--- config.mk ---
export PLATFORM = ihp-sg13g2
export DESIGN_NAME = peripheral_input_conditioner_flat
export DESIGN_NICKNAME = d
export VERILOG_FILES = /design/src/rtl/peripherals.sv /design/src/rtl/peripheral_input_conditioner_if.sv /design/src/rtl/peripheral_input_conditioner.sv /design/src/flat_wrapper.sv
export SDC_FILE = /design/constraint.sdc
export NUM_CORES = 1
export LEC_CHECK = 0
export BUFFER_PORTS_ARGS = -buffer_cell sg13g2_buf_4
export CAP_MARGIN = 20
export CORE_MARGIN = 20
export CORE_UTILIZATION = 42
export CTS_BUF_LIST = sg13g2_buf_8
export CTS_CLUSTER_DIAMETER = 40
export DETAILED_ROUTE_END_ITERATION = 7
export HOLD_SLACK_MARGIN = 0.12
export SLEW_MARGIN = 30
export SYNTH_ARGS = -nofsm -noshare
export SYNTH_HDL_FRONTEND = slang
export SYNTH_SLANG_ARGS = --single-unit
--- constraint.sdc ---
create_clock -name clk -period 1.1 [get_ports clk]
set_input_delay 0.22 -clock clk [delete_from_list [all_inputs] [get_ports clk]]
set_output_delay 0.22 -clock clk [all_outputs]
set_load 0.01 [all_outputs]
--- src/rtl/peripherals.sv ---
// Shared peripheral bus payload types.
package peripherals;

  typedef struct packed {
    logic down;
    logic up;
    logic right;
    logic left;
    logic center;
  } button_state_t;

  typedef struct packed {
    logic [15:0]   switch_state;
    button_state_t button_state;
  } peripheral_status_bus_t;

endpackage

--- src/rtl/peripheral_input_conditioner_if.sv ---
// Raw pin inputs and debounced status outputs of the input conditioner.
interface peripheral_input_conditioner_if;
  import peripherals::*;

  logic [15:0]            sw_raw;
  logic [4:0]             btn_raw;
  peripheral_status_bus_t status;
  logic [4:0]             button_pressed;
  logic                   status_changed;

  modport master (
    output sw_raw,
    output btn_raw,
    input  status,
    input  button_pressed,
    input  status_changed
  );

  modport slave (
    input  sw_raw,
    input  btn_raw,
    output status,
    output button_pressed,
    output status_changed
  );
endinterface

--- src/rtl/peripheral_input_conditioner.sv ---
// Synchronizes and debounces 16 switches and 5 buttons into the status bus,
// with registered press and change pulses.
module peripheral_input_conditioner #(
  parameter int unsigned SAMPLE_DIV     = 100000,
  parameter int unsigned STABLE_SAMPLES = 8
) (
  input  logic                          clk,
  input  logic                          rst_n,
  peripheral_input_conditioner_if.slave bus
);

  localparam int unsigned NIN  = 21;
  localparam int unsigned NBTN = 5;
  localparam int unsigned PW   = (SAMPLE_DIV > 1) ? $clog2(SAMPLE_DIV) : 1;
  localparam int unsigned CW   = $clog2(STABLE_SAMPLES) + 1;

  logic [NIN-1:0]  w_raw;
  logic [NIN-1:0]  r_meta;
  logic [NIN-1:0]  r_sync;
  logic [NIN-1:0]  r_deb;
  logic [CW-1:0]   r_cnt [NIN];
  logic [PW-1:0]   r_pcnt;
  logic [NBTN-1:0] r_pressed;
  logic            r_changed;

  logic            w_tick;
  logic [NIN-1:0]  w_deb_nxt;
  logic [NIN-1:0]  w_commit;
  logic [CW-1:0]   w_cnt_nxt [NIN];

  // Buttons occupy the low bits so the vector lines up with the status struct.
  assign w_raw  = {bus.sw_raw, bus.btn_raw};
  assign w_tick = (r_pcnt == PW'(SAMPLE_DIV - 1));

  // Per-input run counter: a matching sample restarts the run.
  always_comb begin
    w_deb_nxt = r_deb;
    w_cnt_nxt = r_cnt;
    w_commit  = '0;
    if (w_tick) begin
      for (int i = 0; i < NIN; i++) begin
        if (r_sync[i] == r_deb[i]) begin
          w_cnt_nxt[i] = '0;
        end else if (r_cnt[i] == CW'(STABLE_SAMPLES - 1)) begin
          w_deb_nxt[i] = r_sync[i];
          w_cnt_nxt[i] = '0;
          w_commit[i]  = 1'b1;
        end else begin
          w_cnt_nxt[i] = r_cnt[i] + CW'(1);
        end
      end
    end
  end

  always_ff @(posedge clk or negedge rst_n) begin
    if (!rst_n) begin
      r_meta    <= '0;
      r_sync    <= '0;
      r_deb     <= '0;
      r_pcnt    <= '0;
      r_pressed <= '0;
      r_changed <= 1'b0;
      for (int i = 0; i < NIN; i++) begin
        r_cnt[i] <= '0;
      end
    end else begin
      r_meta    <= w_raw;
      r_sync    <= r_meta;
      r_deb     <= w_deb_nxt;
      r_pcnt    <= w_tick ? '0 : r_pcnt + PW'(1);
      r_pressed <= w_commit[NBTN-1:0] & w_deb_nxt[NBTN-1:0];
      r_changed <= |w_commit;
      for (int i = 0; i < NIN; i++) begin
        r_cnt[i] <= w_cnt_nxt[i];
      end
    end
  end

  assign bus.status         = peripherals::peripheral_status_bus_t'(r_deb);
  assign bus.button_pressed = r_pressed;
  assign bus.status_changed = r_changed;

endmodule

--- src/flat_wrapper.sv ---
// flat-port wrapper written by rule: the top's interface ports become plain ports
module peripheral_input_conditioner_flat 
#(
  parameter int unsigned SAMPLE_DIV     = 100000,
  parameter int unsigned STABLE_SAMPLES = 8
)
  (clk, rst_n, bus_sw_raw, bus_btn_raw, bus_status, bus_button_pressed, bus_status_changed);
  peripheral_input_conditioner_if bus_i ();
  input  logic clk;
  input  logic rst_n;
  input wire logic [$bits(bus_i.sw_raw)-1:0] bus_sw_raw;
  input wire logic [$bits(bus_i.btn_raw)-1:0] bus_btn_raw;
  output wire logic [$bits(bus_i.status)-1:0] bus_status;
  output wire logic [$bits(bus_i.button_pressed)-1:0] bus_button_pressed;
  output wire logic [$bits(bus_i.status_changed)-1:0] bus_status_changed;
  assign bus_i.sw_raw = bus_sw_raw;
  assign bus_i.btn_raw = bus_btn_raw;
  assign bus_status = bus_i.status;
  assign bus_button_pressed = bus_i.button_pressed;
  assign bus_status_changed = bus_i.status_changed;
  peripheral_input_conditioner #(.SAMPLE_DIV(SAMPLE_DIV), .STABLE_SAMPLES(STABLE_SAMPLES)) u_core (.clk(clk), .rst_n(rst_n), .bus(bus_i));
endmodule
# Word level (Yosys, flattened, before mapping)
# Cells that the tools add are included.
# W data, S select, Z words.
# op_classes
shifts	0
n_lt_le_gt_ge	0
reduce_logical	17
n_mux	97
n_eq_ne	43
bitwise_logic	17
multipliers	0
n_div	0
addsub	22
# ops
cell	count
$mux W4	42
$add A4 B1 Y4 const B	21
$eq A4 B3 Y1 const B	21
$mux W1	52
$reduce_and A3 Y1	16
$eq A1 B1 Y1	21
$mux W21	1
$reduce_or A21 Y1	1
$add A17 B1 Y17 const B	1
$eq A17 B17 Y1 const B	1
$mux W17	1
$not A1 Y1	16
$and A5 B5 Y5	1
$mux W5	1
# word_totals
latch_bits	0
inputBits	23
memories	0
mem_bits_rw	0
output_inout_bits	27
reg_bits	170
romBits	0

# Depth between registers and ports, before layout
# Gate-level depths: netlist of the first run.
# logic_depth
depth_word	5
depth_mapped	9

# Worst setup path after synthesis of the first run
# Ideal clock, no wire load.
# synth_timing
path_type	register to register
startpoint	register u_core.r_pcnt[0]
endpoint	register u_core.r_cnt[54] (netlist bit)
setup_time_ps	129
synth_period_minus_slack_ps	1237
t_arrival_ps	1108
n_path_buf	4
stages_incl_launch_ff	10
setup_slack_ps	-137
path_cell_list	dfrbpq_1 > and4_2 > and2_2 > buf_8 > and3_1 > buf_8 > buf_16 > buf_16 > nand4_1 > o21ai_1
# synth_between
elab_chain_cells	1
# synth_lines
element	line_no	source
from (decl)	peripheral_input_conditioner.sv:22	logic [PW-1:0] r_pcnt;
from (signal assigned)	peripheral_input_conditioner.sv:70	r_pcnt <= w_tick ? '0 : r_pcnt + PW'(1);
$eq A17 B17 Y1	peripheral_input_conditioner.sv:33	assign w_tick = (r_pcnt == PW'(SAMPLE_DIV - 1));
to (signal, indexed assignment)	peripheral_input_conditioner.sv:74	r_cnt[i] <= w_cnt_nxt[i];
to (decl)	peripheral_input_conditioner.sv:21	logic [CW-1:0] r_cnt [NIN];
# No other way between the ends.
# A chain may end at the register's enable or synchronous reset.

# Final worst setup path of the first run
# layout_timing
startpoint	register u_core.r_pcnt[16]
endpoint	register u_core.r_cnt[17] (netlist bit)
# The elaborated chain is that of the path after synthesis.

==> out/metrics.csv, run 1 <==
stage,metric,value,unit
synth,simple-gate share of the synthesized area,15.1,%
cts,CTS Sinks,170,
setup_path,CP max FO,8,
detailed_routing,WL Metal2,13600,µm
floorplan,die width,221,µm
synth,post-synth top area share,60.5,%
setup_path,cell mode on critical path,buf_16,
detailed_routing,max layer used,Metal4,
setup_path,start point of the critical path,u_core.r_pcnt[16],
pwr,P_leak,1030,nW
synth,Netlist Area Pre-Place,0.0138,mm²
synth,Synth Register Bits,170,
finish,n_diodes,0,
setup_path,critical path's largest stage delay,200,ps
detailed_routing,Detailed Routing Iterations Pass 1,4,
sta,Clock Skews,5.78,ps
finish,multi-input combinational cell area,0.00486,mm²
sta,worst slew pin tran,282,ps
flow_run,max_cap viols,0,
setup_path,crit path DAT,1440,ps
synth,"area leader, netlist",dfrbpq_1,
floorplan,I/O pin total,50,
detailed_routing,vias,6016,
min_path,Hold Path Depth,0,
sta,Final Hold Fails,0,
grt,GR Overflow Total,0,
synth,"count leader, synth",dfrbpq_1,
sta,post-route worst setup slack,-173,ps
detailed_routing,post-route ant nets,0,
synth,Post-Syn Instances,705,
sta,final setup vio count,103,
place,Port Buffers,49,
grt,first-pass GRT wire length,38400,µm
cts,Root Buffer,buf_8,
detailed_routing,starting DRC count in detailed routing,245,
sta,"Slew Viols, Final",0,
sta,relative slew slack,88.8,%
place,RePlAce Congestion,0.490,
synth,xor/xnor share of the synthesized area,5.90,%
finish,FF/Latch Area,0.00834,mm²
cts,clk buf depth,3,
outcome,failing checks,"max-fanout violations, negative setup slack",
sta,shortest period the worst path allows,1270,ps
sta,fmax,785,MHz
synth,mux cell area share after synthesis,2.90,%
synth,Synth top cells by count,"dfrbpq_1 (170), o21ai_1 (105), nand2_1 (75)",
floorplan,core box area,0.0321,mm²
setup_path,Critical path buffers and inverters,3,
synth,dominant cells by area after synthesis,"dfrbpq_1 (60%), o21ai_1 (6.9%), nand2_1 (4.0%), xnor2_1 (3.4%), mux2_1 (2.9%)",
finish,share of layout cells above drive strength 1,22.8,%
floorplan,die height,221,µm
cts,H-Tree Depth,5,
synth,Main synth FF type,dfrbpq_1,
finish,Filler Cells Inserted,1627,
synth,syn_nets,728,
setup_path,WP depth,8,
pwr,peak supply drop,11100,µV
pwr,Pwr Density,762,mW/mm²
sta,RSZ-0062 raised after global routing,true,
setup_path,worst setup path end,u_core.r_cnt[17],
synth,post-synthesis sequential area ratio,60.5,%
setup_path,critical path type,reg2reg,
grt,antenna violations before repair,0,
synth,largest family of logic cells by synthesized area,simple AND/OR/NAND/NOR gates,
sta,Final Cycle Share,116,%
setup_path,flop-to-flop setup slack,-170,ps
detailed_routing,vias per cell,6.00,
setup_path,critical path's slowest cell,and4_1,
synth,complex-gate fraction of the synthesized area,9.85,%
floorplan,Tapcells,0,
finish,final core occ,56.7,%
detailed_routing,routed wl Metal3,9780,µm
setup_path,Worst Setup End Kind,register,
setup_path,reg2reg path depth,8,
outcome,run status,"complete, but fails checks",
pwr,Pwr Total,0.0138,W
setup_path,worst r2r dst,u_core.r_cnt[17],
grt,vias in the first global route,6184,
cts,CTS tree,done,
setup_path,CP Launch Type,register,
cts,total CTS buffers,49,
floorplan,Die ar.,0.0489,mm²
detailed_routing,total wire length,23900,µm
floorplan,row cnt,47,
detailed_routing,length of routed Metal4 wiring,534,µm
cts,Clock transition at path regs,30,ps
grt,GRT Total Usage,6.57,%
setup_path,"Critical Path, Cell by Cell",nor2b_1 > and4_1 > and3_2 > buf_8 > buf_16 > buf_16 > nand3_1 > o21ai_1,
setup_path,Reg-to-Reg Start,u_core.r_pcnt[16],
detailed_routing,Residual DRC,0,
min_path,worst hold-check path type,reg2reg,
place,DP HPWL,17200,µm
synth,Mean Syn Cell Area,19.5,µm²
detailed_routing,routed len/inst,23.9,µm
finish,area grow syn2layout,31.9,%
synth,synth warn,1,
grt,pin count of the biggest net entering global routing,17,
synth,Synth cell types,31,
sta,max-fanout violation count,1,
cts,"Clk Latency, worst-skew pair",300,ps
setup_path,CP top delay family,simple AND/OR/NAND/NOR gates,
setup_path,"Data required, critical path",1270,ps
floorplan,Initial Util,43.0,%
finish,Final nets,1016,
## per-layer routing
metal	up-vias	GRT usage, %
Metal4	0	0
Metal5	-	0
Metal3	148	10.1
Metal2	2705	17.0
Metal1	3163	-
## worst min path at each step
stage          slack [ps]              start           endpoint
2_1_floorplan         180   u_core.r_meta[0]   u_core.r_sync[0]
3_3_place_gp          180   u_core.r_meta[1]   u_core.r_sync[1]
3_5_place_dp          180  u_core.r_meta[10]  u_core.r_sync[10]
4_1_cts               130              rst_n  u_core.r_meta[14]
5_1_grt               190  u_core.r_meta[14]  u_core.r_sync[14]
6_report              190   u_core.r_meta[7]   u_core.r_sync[7]
## cell usage in the layout, fill, tap and decap left out, drive strengths merged
cell and instances:
nor2b 7, nand2 80, xor2 24, a221oi 1, nand3 44, buf 306, inv 39, nand4 23
and3 1, and4 3, dfrbpq 170, or2 1, nor4 6, nand3b 2, mux2 22, and2 7
nor2 34, dlygate4sd3 22, a21oi 43, or4 1, o21ai 105, xnor2 32, nor3 27, nand2b 2
## kinds of logic after synthesis
family / count (synthesis)
compound gates: 149
simple gates: 238
buf+inv: 70
flops: 170
mux: 22
xor+xnor: 56
## worst register-to-register path, stage by stage (launching register included)
cell	delay [ps]
dfrbpq_2	190
nor2b_1	90
and4_1	200
and3_2	200
buf_8	120
buf_16	80
buf_16	60
nand3_1	90
o21ai_1	120
## flip-flops by register name, indices dropped and copies added, names as in the netlist
| register | cells |
|---|---|
| u_core.r_meta | 21 |
| u_core.bus.button_pressed | 5 |
| u_core.r_cnt | 84 |
| u_core.r_sync | 21 |
| u_core.bus.status_changed | 1 |
| u_core.r_pcnt | 17 |
| u_core.bus.status | 21 |
## cell type report
type	count	area share [%]
clock buffers	49	6.36
multi-input cells	465	26.8
flip-flops and latches	170	45.9
repair buffers	279	19.8
clock inverters	11	0.330
inverters	28	0.849
## stage by stage
stage               instances  setup TNS [ps]  area, µm²  setup WS [ps]  hold slack [ps]
floorplan                 705           -6760      13900           -113              184
global placement          889           -8340      15500           -135              184
detailed placement        890          -13600      15500           -343              184
CTS                       988           -8710      17600           -157              125
global route             1002          -19410      18200           -260              194
finish                   1002          -10240      18200           -173              190
## timing repair
item | CTS | global route
endpoints found under the setup margin | 116 | 120
hold buffers | 21 | 1
hold endpoints to repair | 21 | 2
resized for setup | 56 | 55
pin swaps | 30 | 33
cloned | 0 | 0
setup buffers | 35 | 18
## power by group
group	internal, W	total [W]	switching, W
Sequential	0.00838	0.00840	0.0000245
Clock	0.00329	0.00511	0.00182
Combinational	0.000158	0.000339	0.000180
No activity file was read; power rests on OpenSTA's default activity.
==> run 2, diff against run 1 <==
Settings changed: ABC_CLOCK_PERIOD_IN_PS set to 1100, SETUP_SLACK_MARGIN set to 0.15.
==> run 2 against run 1 <==
  * The flow still finishes with violations (max-fanout violations, negative setup slack)
  * Routed wire length grew 1.6%
  * Clock power rose by 1%
  * Final cell count shrank 2.7%
  * Sequential share of layout area up 0.23 points
  * Core utilization is 0.15 points lower
  * Fmax shrank 1.1%
  * Critical path depth decreased by 1
  * Critical endpoint is now u_core.r_cnt[46]
==> out/metrics.csv, run 2 (synthesis results as in run 1) <==
stage,metric,value,unit
setup_path,Critical path buffers and inverters,2,
pwr,Clk pwr share,37.1,%
sta,"Slew Viols, Final",0,
detailed_routing,routed wl Metal3,9360,µm
grt,first-pass GRT wire length,37800,µm
sta,fmax,777,MHz
grt,GR Util Metal2,17.8,%
floorplan,I/O pin total,50,
place,Port Buffers,49,
finish,Final Instance Area,0.0181,mm²
finish,max reg flops,84,
pwr,Pwr Total,0.0139,W
cts,clk buf depth,3,
sta,hold slack,186,ps
detailed_routing,WL Metal2,14300,µm
pwr,Pwr Density,768,mW/mm²
setup_path,critical path type,reg2reg,
detailed_routing,starting DRC count in detailed routing,347,
finish,n_diodes,0,
pwr,P_sw,0.00208,W
setup_path,"Critical Path, Cell by Cell",and4_2 > and2_2 > and3_2 > buf_8 > buf_16 > nand4_1 > o21ai_1,
cts,H-Tree Depth,5,
setup_path,start point of the critical path,u_core.r_pcnt[1],
min_path,worst hold-check path type,reg2reg,
outcome,failing checks,"max-fanout violations, negative setup slack",
min_path,Hold Startpoint,u_core.r_meta[13],
setup_path,critical path's slowest cell,and3_2,
finish,share of layout cells above drive strength 1,25.9,%
finish,largest register by flop count,u_core.r_cnt,
cts,CTS tree,done,
pwr,peak supply drop,8670,µV
setup_path,CP Launch Type,register,
detailed_routing,post-route ant nets,0,
cts,CTS Sinks,170,
place,DP Area,0.0152,mm²
floorplan,Die ar.,0.0489,mm²
sta,shortest period the worst path allows,1290,ps
grt,grt peak-use layer,Metal2,
grt,routing usage on Metal3,9.31,%
floorplan,die height,221,µm
sta,RSZ-0062 raised after global routing,true,
pwr,Int Pwr,0.0118,W
floorplan,core box area,0.0321,mm²
floorplan,row cnt,47,
sta,worst slew pin tran,296,ps
sta,Final Hold Fails,0,
setup_path,Worst Setup End Kind,register,
setup_path,CP max FO,7,
grt,grt Metal4 use,0,%
floorplan,die width,221,µm
place,placed insts,847,
detailed_routing,vias,5922,
finish,Filler Cells Inserted,1630,
sta,post-route worst setup slack,-188,ps
detailed_routing,Residual DRC,0,
outcome,run status,"complete, but fails checks",
cts,total CTS buffers,49,
grt,pin count of the biggest net entering global routing,17,
detailed_routing,total wire length,24300,µm
grt,vias in the first global route,5942,
sta,final setup vio count,109,
place,DP HPWL,16900,µm
finish,"commonest cells after routing, fill and taps aside","dfrbpq_1 (154), buf_1 (108), o21ai_1 (105)",
finish,FF/Latch Area,0.00836,mm²
pwr,Comb power frac,2.4,%
setup_path,"Data required, critical path",1260,ps
sta,relative slew slack,88.2,%
sta,Final Cycle Share,117,%
setup_path,crit path DAT,1450,ps
cts,Root Buffer,buf_8,
floorplan,Initial Util,43.0,%
finish,multi-input combinational cell area,0.00495,mm²
setup_path,Reg-to-Reg Start,u_core.r_pcnt[1],
setup_path,CP top delay family,simple AND/OR/NAND/NOR gates,
floorplan,Tapcells,0,
place,RePlAce Congestion,0.486,
finish,Final nets,989,
place,pre-CTS setup slack,-188,ps
detailed_routing,Detailed Routing Iterations Pass 1,4,
detailed_routing,vias per cell,6.07,
detailed_routing,routed len/inst,24.9,µm
setup_path,critical path's largest stage delay,210,ps
grt,antenna violations before repair,0,
pwr,sw frac,14.9,%
detailed_routing,length of routed Metal4 wiring,663,µm
sta,Clock Skews,5.66,ps
pwr,Flop pwr share,60.5,%
grt,GR Overflow Total,0,
sta,max-fanout violation count,1,
cts,Clock transition at path regs,30,ps
grt,GRT Total Usage,6.53,%
finish,area grow syn2layout,31.5,%
finish,"commonest non-fill, non-tap cell in the layout",dfrbpq_1,
finish,Post-Layout Cell Count,975,
pwr,P_leak,1030,nW
flow_run,max_cap viols,0,
cts,"Clk Latency, worst-skew pair",300,ps
==> run 2: cell types whose count changed in the layout (fill, tap and decap cells not counted), moves of 5 or more <==
cell | previous run | this run
dfrbpq_1 | 165 | 154
dfrbpq_2 | 5 | 16
nor3_1 | 18 | 11
buf_8 | 68 | 83
buf_16 | 16 | 11
buf_2 | 33 | 21
nor3_2 | 9 | 16
buf_1 | 135 | 108
==> run 2: timing repair <==
item | 4_1_cts | 5_1_grt
resized for setup | 91 | 50
pin swaps | 40 | 22
hold buffers | 21 | 0
setup buffers | 26 | 21
hold endpoints to repair | 21 | 0
setup endpoints to repair | 134 | 137
==> run 2: cell type report <==
class,count,share of cell area (%)
inverters,28,0.851
repair buffers,252,19.0
clock buffers,49,6.38
flip-flops and latches,170,46.1
clock inverters,11,0.330
multi-input cells,465,27.3
==> run 2: path summary, 6_finish.rpt <==
| check | to | slack, ps | cells after the start |
|---|---|---|---|
| max | u_core.r_cnt[46] | -190 | 7 |
| min | u_core.r_sync[13] | 190 | 0 |
| max reg2reg | u_core.r_cnt[46] | -190 | 7 |
| min reg2reg | u_core.r_sync[13] | 190 | 0 |
| max in group asynchronous | u_core.bus.button_pressed[2] | 500 | 4 |
| min in group asynchronous | u_core.r_meta[6] | 220 | 2 |
==> run 2: layer usage <==
metal / part of all wire [%] / up-vias
Metal1: - / 3091
Metal2: 59 / 2686
Metal3: 39 / 145
Metal4: 2.7 / 0
Metal5: 0 / -
==> run 2: per-stage QoR <==
step	utilization [%]	TNS (ps)
floorplan	-	-6990
global placement	47.4	-8930
detailed placement	47.5	-11580
CTS	55.0	-8970
global route	56.5	-18780
finish	56.5	-12180
==> run 2: power by group through the flow <==
| stage | Combinational [W] | Clock, W | Sequential, W |
|---|---|---|---|
| finish | 0.000338 | 0.00516 | 0.00841 |
| global route | 0.000368 | 0.00551 | 0.00841 |
| CTS | 0.000331 | 0.00522 | 0.00841 |
| detailed placement | 0.000274 | 0 | 0.00847 |
| global placement | 0.000259 | 0 | 0.00847 |
| floorplan | 0.0000828 | 0 | 0.00847 |
